[config.mk]
export PLATFORM = ihp-sg13g2
export DESIGN_NAME = clkdiv_param
export DESIGN_NICKNAME = d
export VERILOG_FILES = /design/src/rtl/clkdiv_param.sv
export SDC_FILE = /design/constraint.sdc
export NUM_CORES = 1
export LEC_CHECK = 0
export BUFFER_PORTS_ARGS = -buffer_cell sg13g2_buf_4
export CORE_AREA = 18 18 81 84
export CTS_BUF_LIST = sg13g2_buf_4 sg13g2_buf_8
export DETAILED_ROUTE_END_ITERATION = 8
export DIE_AREA = 0 0 99 102
export PLACE_DENSITY = 0.4
export SLEW_MARGIN = 25
export SYNTH_ARGS = -nofsm -noshare
export SYNTH_HDL_FRONTEND = slang
export SYNTH_SLANG_ARGS = --single-unit
[constraint.sdc]
create_clock -name CLKI -period 1 [get_ports CLKI]
set_clock_uncertainty 0.1 [all_clocks]
set_input_delay 0.05 -clock CLKI [delete_from_list [all_inputs] [get_ports CLKI]]
set_output_delay 0.05 -clock CLKI [all_outputs]
set_load 0.05 [all_outputs]
[src/rtl/clkdiv_param.sv]
// rtl/clkdiv_param.sv - parameterised clock divider with phase slip and optional half ratio
//
// Purpose: divides CLKI by DIV_INT (or DIV_INT+0.5 when the half-ratio build
// option is enabled) and produces a registered divided clock, a strobe on the
// first cycle of each high phase, a ready flag and the current phase count.
//
// Build option: CLKDIV_PARAM_HALF_EN
//   defined   -> DIV_HALF=1 alternates periods DIV_INT, DIV_INT+1, ...
//   undefined -> alternation logic absent, DIV_HALF ignored (integer only)
//
// Ports:
//   CLKI      in   single clock, all state updates on its rising edge
//   RST       in   synchronous active-high reset
//   ALIGNWD   in   phase-slip request; each rising edge (as sampled) delays
//                  every following divided-clock edge by one CLKI cycle
//   CDIVX     out  registered divided clock, high for floor(P/2) cycles
//   CDIVX_STB out  one-cycle pulse on the first cycle of each CDIVX high phase
//   RDY       out  high once the divider is running
//   PHASE     out  current count within the divided period (0..P-1)

module clkdiv_param #(
  parameter int unsigned DIV_INT  = 2,
  parameter int unsigned DIV_HALF = 0
) (
  input  logic       CLKI,
  input  logic       RST,
  input  logic       ALIGNWD,
  output logic       CDIVX,
  output logic       CDIVX_STB,
  output logic       RDY,
  output logic [4:0] PHASE
);

  localparam logic [4:0] PerBase = 5'(DIV_INT);

`ifdef CLKDIV_PARAM_HALF_EN
  localparam logic HalfMode = (DIV_HALF != 0);
`else
  localparam logic HalfMode = 1'b0 && (DIV_HALF != 0);
`endif

  // Start-up: arm_q sets on the first edge with RST low, rdy_q on the second.
  logic       arm_q;
  logic       rdy_q;
  logic       rdy_d;

  // ALIGNWD is registered once; alw_prev_q is the sample before that, so a
  // slip is a registered rising edge and never a combinational input path.
  logic       alw_q;
  logic       alw_prev_q;

  logic [4:0] cnt_q;
  logic [4:0] cnt_d;
  logic       cdivx_q;
  logic       cdivx_d;
  logic       stb_q;
  logic       stb_d;

  logic       slip;
  logic       hold;
  logic       last;
  logic [4:0] per_cur;
  logic [4:0] per_nxt;

  // Alternation state: 0 = short period (DIV_INT), 1 = long (DIV_INT+1).
  logic       long_q;
  logic       long_d;

  assign slip    = alw_q & ~alw_prev_q;
  // Slips seen before the divider is running are simply dropped.
  assign hold    = rdy_q & slip;
  assign per_cur = PerBase + {4'b0000, HalfMode & long_q};
  assign last    = (cnt_q == (per_cur - 5'd1));
  assign rdy_d   = rdy_q | arm_q;

  always_comb begin
    cnt_d = cnt_q;
    if (!rdy_q) begin
      cnt_d = 5'd0;
    end else if (!hold) begin
      cnt_d = last ? 5'd0 : (cnt_q + 5'd1);
    end
  end

  // Outputs are computed from the next count so they land in the same
  // register stage as PHASE. In a held cycle cnt and period are unchanged,
  // so CDIVX naturally repeats; only the strobe has to be suppressed.
  assign per_nxt = PerBase + {4'b0000, HalfMode & long_d};
  assign cdivx_d = rdy_d & (cnt_d < (per_nxt >> 1));
  assign stb_d   = rdy_d & ~hold & (cnt_d == 5'd0);

`ifdef CLKDIV_PARAM_HALF_EN
  always_comb begin
    long_d = long_q;
    if (!rdy_q) begin
      long_d = 1'b0;
    end else if (!hold && last) begin
      long_d = HalfMode & ~long_q;
    end
  end

  always_ff @(posedge CLKI) begin
    if (RST) begin
      long_q <= 1'b0;
    end else begin
      long_q <= long_d;
    end
  end
`else
  assign long_q = 1'b0;
  assign long_d = 1'b0;
`endif

  always_ff @(posedge CLKI) begin
    if (RST) begin
      arm_q      <= 1'b0;
      rdy_q      <= 1'b0;
      alw_q      <= 1'b0;
      alw_prev_q <= 1'b0;
      cnt_q      <= 5'd0;
      cdivx_q    <= 1'b0;
      stb_q      <= 1'b0;
    end else begin
      arm_q      <= 1'b1;
      rdy_q      <= rdy_d;
      alw_q      <= ALIGNWD;
      alw_prev_q <= alw_q;
      cnt_q      <= cnt_d;
      cdivx_q    <= cdivx_d;
      stb_q      <= stb_d;
    end
  end

  assign CDIVX     = cdivx_q;
  assign CDIVX_STB = stb_q;
  assign RDY       = rdy_q;
  assign PHASE     = cnt_q;

endmodule

; Word-level counts from Yosys, hierarchy flattened
; Index checks and enable logic that the tools add are counted.
[word_totals]
in_bits = 3
n_memories = 0
ramBits = 0
mem_bits_ro = 0
out_inout_bits = 8
latchBits = 0
word_cells = 23
regBits = 11
[op_classes]
multipliers = 0
n_reduce_logical = 1
muxes = 4
magnitude_cmp = 1
addsub = 1
n_bitwise = 8
shift = 0
div = 0
eq_ne = 1
[op_table]
columns = op, count
row1 = 5-bit 2-to-1 mux, 3
row2 = "5-bit by 1-bit adder with 5-bit output, second input constant", 1
row3 = 1-bit AND, 5
row4 = "5-bit by 1-bit == test with 1-bit output, second input constant", 1
row5 = 5-bit zero test, 1
row6 = "5-bit by 1-bit < comparator with 1-bit output, second input constant", 1
row7 = 1-bit inverter, 2
row8 = 1-bit 2-to-1 mux, 1
row9 = 1-bit OR, 1

; Depth between registers and ports, before layout
; Gate-level depths: netlist of the first run.
[logic_depth]
word_depth = 7
mapped_depth = 3
depth_no_buf = 3

; Least setup slack after synthesis of the first run
; No wires, ideal clock.
[synth_timing]
path_type = register -> register
start = register cnt_q[1] (netlist: PHASE[1])
end = register cdivx_q (netlist: CDIVX)
n_path_buf = 0
arrival_ns = 0.774
setup_ns = 0.143
t_required_ns = 0.757
period_less_slack_ns = 1.018
path_slack_ns = -0.018
path_stages_with_launch = 4
cell_sequence = dfrbpq_1 nand2_1 or3_1 a221oi_1
[synth_between]
elab_chain_cells = 6
word_cells_on_any_way = 7
cone_classes = add/sub (1) / order compare (1) / eq/ne (1) / mux (3) / bitwise (1)
[synth_lines]
columns = item, line
row1 = from (decl), 52  ; logic [4:0] cnt_q;
row2 = from (signal assigned), 128  ; cnt_q <= cnt_d;
row3 = 5-bit by 1-bit adder with 5-bit output / 5-bit by 1-bit == test with 1-bit output (equally long branches), "81, 73"
row4 = 5-bit 2-to-1 mux, 81  ; cnt_d = last ? 5'd0 : (cnt_q + 5'd1);
row5 = 5-bit 2-to-1 mux *, 80  ; end else if (!hold) begin
row6 = 5-bit 2-to-1 mux *, 78  ; if (!rdy_q) begin
row7 = 5-bit by 1-bit < comparator with 1-bit output *, 89  ; assign cdivx_d = rdy_d & (cnt_d < (per_nxt >> 1));
row8 = 1-bit AND *, 89
row9 = to (signal assigned), 129  ; cdivx_q <= cdivx_d;
row10 = to (decl), 54  ; logic cdivx_q;
; Every way passes the cells marked *; elsewhere a longest branch is shown, timed or not.
; A chain may end at the register's enable or synchronous reset.

; Final worst setup path of the first run
[layout_timing]
start = input port RST
end = register alw_q
[layout_rtl]
columns = item, line
row1 = from (decl), 26  ; input logic RST,
row2 = to (signal assigned), 118  ; alw_q <= 1'b0;
row3 = to (signal assigned), 126  ; alw_q <= ALIGNWD;
row4 = to (decl), 49  ; logic alw_q;
; No word-level cell between the ends.

==> results of run 1 <==
## area by class of cell
cell class	count	area [um2]
repair buffers	13	185
tie cells	11	79.8
flip-flops and latches	11	543
inverters	6	32.7
clock inverters	1	5.44
clock buffers	3	43.5
fillers	281	2780
multi-input cells	33	343
## sequential cells by signal, indices dropped and copies added (netlist names)
| name | count |
|---|---|
| PHASE | 5 |
| arm_q | 1 |
| CDIVX | 1 |
| RDY | 1 |
| CDIVX_STB | 1 |
| alw_q | 1 |
| alw_prev_q | 1 |
## path summary, 6_finish.rpt
| path | startpoint | to | slack (ns) | depth (start not counted) |
|---|---|---|---|---|
| hold reg to reg | alw_q | alw_prev_q | 0.19 | 1 |
| hold / removal | alw_q | alw_prev_q | 0.19 | 1 |
| setup / recovery | RST | alw_q | 0.06 | 4 |
| setup reg to reg | PHASE[2] | CDIVX | 0.08 | 3 |
## per-layer routing
| layer | wire [um] | vias to the layer above | share of wire (%) | global-route usage (%) |
|---|---|---|---|---|
| Metal4 | 7 | 0 | 0.48 | 0 |
| Metal3 | 651 | 2 | 45 | 3.86 |
| Metal2 | 795 | 172 | 55 | 5.50 |
| Metal1 | - | 226 | - | - |
| Metal5 | 0 | - | 0 | 0 |
## worst max-delay path, cell delays in order
cell	delay [ns]
dlygate4sd3_1	0.36
buf_4	0.09
nor2b_1	0.05
dlygate4sd3_1	0.36
## metrics by stage
step,instances,utilization [%]
floorplan,61,-
detailed placement,72,28.7
finish,78,30.7
global placement,72,28.7
global route,78,30.7
CTS,78,30.7
## cell usage after synthesis, drive strengths merged
master / count / share of area (%)
nand2b: 2 / 2.0
o21ai: 3 / 3.0
inv: 6 / 3.5
dfrbpq: 11 / 58
tiehi: 1 / 0.79
nor2b: 4 / 4.3
a221oi: 2 / 3.1
nand3: 2 / 2.0
nor2: 2 / 1.6
a21oi: 3 / 3.0
and2: 3 / 3.0
mux2: 2 / 3.9
or3: 1 / 1.4
nor3: 3 / 3.0
nand4: 2 / 2.4
xnor2: 1 / 1.6
nand2: 2 / 1.6
or4: 1 / 1.6
## logic make-up (layout without fill, tap and decap cells)
logic type      after synthesis  in the layout  synth area share, %
other cells                   1             11                0.787
buf+inv                       6             23                 3.54
mux                           2              2                 3.94
xor+xnor                      1              1                 1.57
simple gates                 22             22                 22.6
compound gates                8              8                 9.06
flops                        11             11                 58.5
## power by group
part           internal [uW]  switching, uW  total (uW)
clock                    113           93.8         207
sequential               611           6.02         617
combinational           29.3           41.0        70.2
## repair_timing
action / in CTS / in global routing
setup buffers: 0 / 0
hold buffers: 2 / 0
hold endpoints to repair: 3 / 0
==> metrics, run 1 <==
sequential share of the synthesized area=58.5%; critical path type=in2reg; synthesis-to-finish area growth=33.7%; RSZ-0062 raised after global routing=no; TNS Setup=0 ns; Final Slew Violations=0; CTS tree=done; Starting Density=23.0%; final antenna-violating net count=0; CP endpoint kind=register; Setup WS pre-CTS=0.104 ns; Die Ht=102 um; Crit path required time=0.96 ns; commonest non-fill, non-tap cell in the layout=buf_4; slew margin rel.=93.5%; initial antenna violation count=0; Core Area=4010 um2; first-pass GRT wire length=2430 um; outcome=finished, final reports clean; Mapped Cells=51; DR iter-0 viols=19; Top Ports=11; max-fanout violation count=0; Nets=82; std cell rows=17; Vias=400; fmax=1060 MHz; share of post-route cells with drive strength above 1=20.5%; CTS Buf Count=3; Final period util=94.5%; chip width=99 um; Tmin final=0.945 ns; register clock-pin slew on the reported worst setup and hold paths=0.04 ns; total wire length=1460 um; Pre-antenna DRT Iters=2; Final Cell Area=1230 um2; Worst IR Drop VDD=5.93 mV; GRT Total Usage=2.30%; maximum clock path buffer count=2; Avg Cell Area, Syn=18.1 um2; worst setup margin=0.0554 ns; CTS resizes=0; pin count of the biggest net entering global routing=9; Least-Margin Pin Slew=0.163 ns; CTS root buf=buf_4; CP Max Fanout=5; Vias/cell=5.13; Cell Area, Placed=1150 um2; #FFs+latches synth=11; n_taps=0; Sink Count=11; Syn Std Cell Area=922 um2; die area=10100 um2; Total Power=894 uW; most frequent cells in the layout=buf_4 (13), tiehi (11), dfrbpq_1 (9); PortBufs=10; Final Hold Fails=0; startpoint types=primary input; Avg WL per Cell=18.7 um; Yosys cell types=19; Worst Hold Class=reg2reg; Clk Latency, worst-skew pair=0.17 ns; pwr/cell area=726 nW/um2; gp weighted congestion=0.452; synth warn=1; vias in the first global route=414; CTS H-tree depth=1; DRC violations left=0; DP Wirelength=1160 um; CP arrival=0.90 ns; max-cap violations=0; Final setup violation count=0; minimum hold slack=0.191 ns; Leak=0.177 uW; antenna fix cells=0; global route overflow=0
(Power assumes the default switching activity.)
==> inputs of run 2 (changes only) <==
--- a/config.mk
+++ b/config.mk
@@ -8,9 +8,11 @@
 export BUFFER_PORTS_ARGS = -buffer_cell sg13g2_buf_4
 export CORE_AREA = 18 18 81 84
 export CTS_BUF_LIST = sg13g2_buf_4 sg13g2_buf_8
+export CTS_CLUSTER_SIZE = 8
 export DETAILED_ROUTE_END_ITERATION = 8
 export DIE_AREA = 0 0 99 102
 export PLACE_DENSITY = 0.4
+export RECOVER_POWER = 25
 export SLEW_MARGIN = 25
 export SYNTH_ARGS = -nofsm -noshare
 export SYNTH_HDL_FRONTEND = slang
==> run 2 against run 1 <==
Against the previous run: critical path depth unchanged; total power down 0.63%; core utilization down 0.54 points; sequential power about the same; flip-flop and latch count unchanged; die area unchanged; critical endpoint unchanged; highest routed layer unchanged.
==> metrics, run 2 (synthesis gave the netlist of run 1 again) <==
Vias/cell=5.13; RSZ-0062 raised after global routing=no; max incr delay on CP=0.36 ns; chip width=99 um; initial antenna violation count=0; Pre-antenna DRT Iters=2; Sink Count=11; commonest non-fill, non-tap cell in the layout=tiehi; Nets=82; Final Hold Fails=0; total wire length=1450 um; fmax=1030 MHz; Starting Density=23.0%; synthesis-to-finish area growth=31.3%; crit-path most repeated cell=dlygate4sd3_1; startpoint types=primary input; max reg flops=5; TNS Setup=0 ns; Crit path depth=4; vias in the first global route=414; worst r2r path cells=3; critical path type=in2reg; Clk Latency, worst-skew pair=0.17 ns; CP arrival=0.93 ns; GRT Total Usage=2.30%; pin count of the biggest net entering global routing=9; antenna fix cells=0; CTS tree=done; share of post-route cells with drive strength above 1=16.7%; gp weighted congestion=0.452; maximum clock path buffer count=2; Worst Hold Class=reg2reg; reg2reg setup slack=0.08 ns; CTS H-tree depth=1; Buf/Inv on CP=3; Top delay family on crit path=buffers and inverters; Final Slew Violations=0; DRC violations left=0; Avg WL per Cell=18.6 um; Top Ports=11; Worst Setup EP=alw_q; Critical Path Source=RST; Die Ht=102 um; Worst IR Drop VDD=5.93 mV; DR iter-0 viols=19; first-pass GRT wire length=2430 um; max-fanout violation count=0; Layout fillers=284; pwr/cell area=734 nW/um2; die area=10100 um2; DP Wirelength=1160 um; Tmin final=0.975 ns; Crit-path slowest cell=dlygate4sd3_1; n_taps=0; Core Area=4010 um2; register clock-pin slew on the reported worst setup and hold paths=0.04 ns; Final period util=97.5%; RR Startpoint=PHASE[2]; Final setup violation count=0; setup bufs post-CTS=0; register area=543 um2; CP Max Fanout=5; CTS root buf=buf_4; crit path cell chain=dlygate4sd3_1 > buf_1 > nor2b_1 > dlygate4sd3_1; most frequent cells in the layout=tiehi (11), buf_4 (10), dfrbpq_1 (9); slew margin rel.=91.3%; Crit Reg-Reg Endpoint=CDIVX; minimum hold slack=0.192 ns; Crit path required time=0.96 ns; final antenna-violating net count=0; Leak=0.177 uW; CTS Buf Count=3; CP endpoint kind=register; max-cap violations=0; outcome=finished, final reports clean; Least-Margin Pin Slew=0.217 ns; global route overflow=0; std cell rows=17; Vias=400; PortBufs=10; footprint of the multi-input gates=343 um2
## run 2: changes by cell type in the layout (fill, tap and decap cells not counted)
cell   before  now
buf_4      13   10
buf_1       1    4
## run 2: stage by stage
step | total power [uW] | util, % | cells | setup WS (ns) | instance area (um2)
6_report | 888 | 30.2 | 78 | 0.0254 | 1210
5_1_grt | 927 | 30.2 | 78 | 0.00235 | 1210
4_1_cts | 905 | 30.7 | 78 | 0.0613 | 1230
3_5_place_dp | 690 | 28.7 | 72 | 0.104 | 1150
3_3_place_gp | 691 | 28.7 | 72 | 0.0821 | 1150
2_1_floorplan | 664 | - | 61 | 0.0220 | 998
## run 2: what timing repair did
item | CTS | global route
gates resized for setup | 0 | 0
hold buffers | 2 | 0
hold endpoints to repair | 3 | 0
## run 2: area by class of cell
type / instances / share of cell area (%)
clock inverter: 1 / 0.450
multi-input combinational: 33 / 28.3
sequential: 11 / 44.8
tie: 11 / 6.60
clock buffer: 3 / 3.60
inverter: 6 / 2.70
timing repair buffer: 13 / 13.5
## run 2: per-layer routing
metal,track usage (%),wire [um],up-vias
Metal4,0,7,0
Metal2,5.50,792,172
Metal1,-,-,226
Metal3,3.86,649,2
Metal5,0,0,-
## run 2: how the worst min path moves through the flow
stage	slack, ns	endpoint	depth (start not counted)	from
after floorplan	0.003	alw_prev_q	1	RST
after global placement	0.1	alw_prev_q	2	RST
after detailed placement	0.1	alw_q	2	RST
after CTS	0.20	alw_prev_q	1	alw_q
after global routing	0.21	alw_prev_q	1	alw_q
final	0.19	alw_prev_q	1	alw_q
## run 2: power by group
group          switching [uW]  internal (uW)
registers                5.65            611
logic                    40.8           24.2
clock network            93.8            113
==> inputs of run 3 (changes only) <==
--- a/config.mk
+++ b/config.mk
@@ -12,8 +12,8 @@
 export DETAILED_ROUTE_END_ITERATION = 8
 export DIE_AREA = 0 0 99 102
 export PLACE_DENSITY = 0.4
-export RECOVER_POWER = 25
-export SLEW_MARGIN = 25
+export RECOVER_POWER = 100
+export SLEW_MARGIN = 0
 export SYNTH_ARGS = -nofsm -noshare
 export SYNTH_HDL_FRONTEND = slang
 export SYNTH_SLANG_ARGS = --single-unit
==> run 3 against run 2 <==
Against the previous run: register-to-register slack is essentially flat; hold slack is essentially flat; global-route usage is the same; sequential share of layout area grew 1.7 points; largest cell class unchanged; routed wire length shrank 0.69%.
==> metrics, run 3 (synthesis gave the netlist of run 1 again) <==
Pre-antenna DRT Iters=2; RSZ-0062 raised after global routing=no; n_taps=0; maximum clock path buffer count=2; most frequent cells in the layout=tiehi (11), buf_1 (10), dfrbpq_1 (9); crit path cell chain=dlygate4sd3_1 > buf_1 > nor2b_1 > dlygate4sd3_1; minimum hold slack=0.192 ns; crit-path most repeated cell=dlygate4sd3_1; RR Startpoint=PHASE[2]; register clock-pin slew on the reported worst setup and hold paths=0.04 ns; chip width=99 um; Least-Margin Pin Slew=0.220 ns; DRC violations left=0; Final Slew Violations=0; first-pass GRT wire length=2430 um; fmax=1030 MHz; Critical Path Source=RST; global route overflow=0; Crit path depth=4; critical path type=in2reg; CTS resizes=0; Final Hold Fails=0; Buf/Inv on CP=3; CTS H-tree depth=1; DP Wirelength=1160 um; Core Area=4010 um2; Worst Setup EP=alw_q; max-fanout violation count=0; CP Max Fanout=5; count of non-filler cells in the finished layout=78; std cell rows=17; Layout fillers=288; share of post-route cells with drive strength above 1=8.97%; Final Cell Area=1170 um2; Avg WL per Cell=18.4 um; DR iter-0 viols=26; worst r2r path cells=3; CP arrival=0.93 ns; Top delay family on crit path=buffers and inverters; Vias/cell=5.14; Worst Hold Class=reg2reg; Setup WS pre-CTS=0.104 ns; max reg flops=5; Sink Count=11; Final period util=97.5%; reg2reg setup slack=0.09 ns; total wire length=1440 um; die area=10100 um2; antenna fix cells=0; Crit Reg-Reg Endpoint=CDIVX; Clk Latency, worst-skew pair=0.17 ns; Vias=401; Die Ht=102 um; max incr delay on CP=0.36 ns; CTS root buf=buf_4; PortBufs=10; synthesis-to-finish area growth=26.6%; gp weighted congestion=0.452; Metal3 Resource Use GR=3.86%; Worst Hold Launch=alw_q; post-placement cell count=72; Metal4 usage=0%; Leak=0.179 uW; Most Crowded Layer GR=Metal2; outcome=finished, final reports clean; vias in the first global route=414; slew margin rel.=91.2%; Worst IR Drop VDD=5.93 mV; Metal2 GRT Util=5.50%; startpoint types=primary input; Final setup violation count=0; pin count of the biggest net entering global routing=9; CTS Buf Count=3; pwr/cell area=758 nW/um2; Crit-path slowest cell=dlygate4sd3_1; Nets=82; Starting Density=23.0%; TNS Setup=0 ns; CTS tree=done; worst setup margin=0.0251 ns; CP endpoint kind=register; max-cap violations=0; final antenna-violating net count=0; Top Ports=11; commonest non-fill, non-tap cell in the layout=tiehi; initial antenna violation count=0; Crit path required time=0.96 ns; GRT Total Usage=2.30%; Cell Area, Placed=1150 um2; Tmin final=0.975 ns
run 3: layer usage:
layer	wire [um]	share of wire [%]
Metal3	654	45
Metal5	0	0
Metal4	7	0.49
Metal2	777	54
run 3: how the worst min path moves through the flow:
stage,to,depth (start not counted)
after floorplan,alw_prev_q,1
after global placement,alw_prev_q,2
after detailed placement,alw_q,2
after CTS,alw_prev_q,1
after global routing,alw_prev_q,1
final,alw_prev_q,1
run 3: area by class of cell:
class | instances | area, um2 | share of cell area (%)
multi-input combinational | 33 | 343 | 29.4
clock buffer | 3 | 43.5 | 3.73
sequential | 11 | 543 | 46.5
clock inverter | 1 | 5.44 | 0.467
timing repair buffer | 13 | 120 | 10.3
tie | 11 | 79.8 | 6.84
inverter | 6 | 32.7 | 2.80
run 3: metrics by stage:
stage / power (uW) / utilization (%)
2_1_floorplan: 664 / -
3_3_place_gp: 691 / 28.7
3_5_place_dp: 690 / 28.7
4_1_cts: 905 / 30.7
5_1_grt: 924 / 29.1
6_report: 885 / 29.1
run 3: what timing repair did:
action                    4_1_cts  5_1_grt
setup buffers                   0        0
hold endpoints to repair        3        0
hold buffers                    2        0
run 3: power by group:
part	switching (uW)	internal [uW]	total [uW]
Clock	93.5	113	207
Combinational	40.6	21.1	61.7
Sequential	5.47	611	616
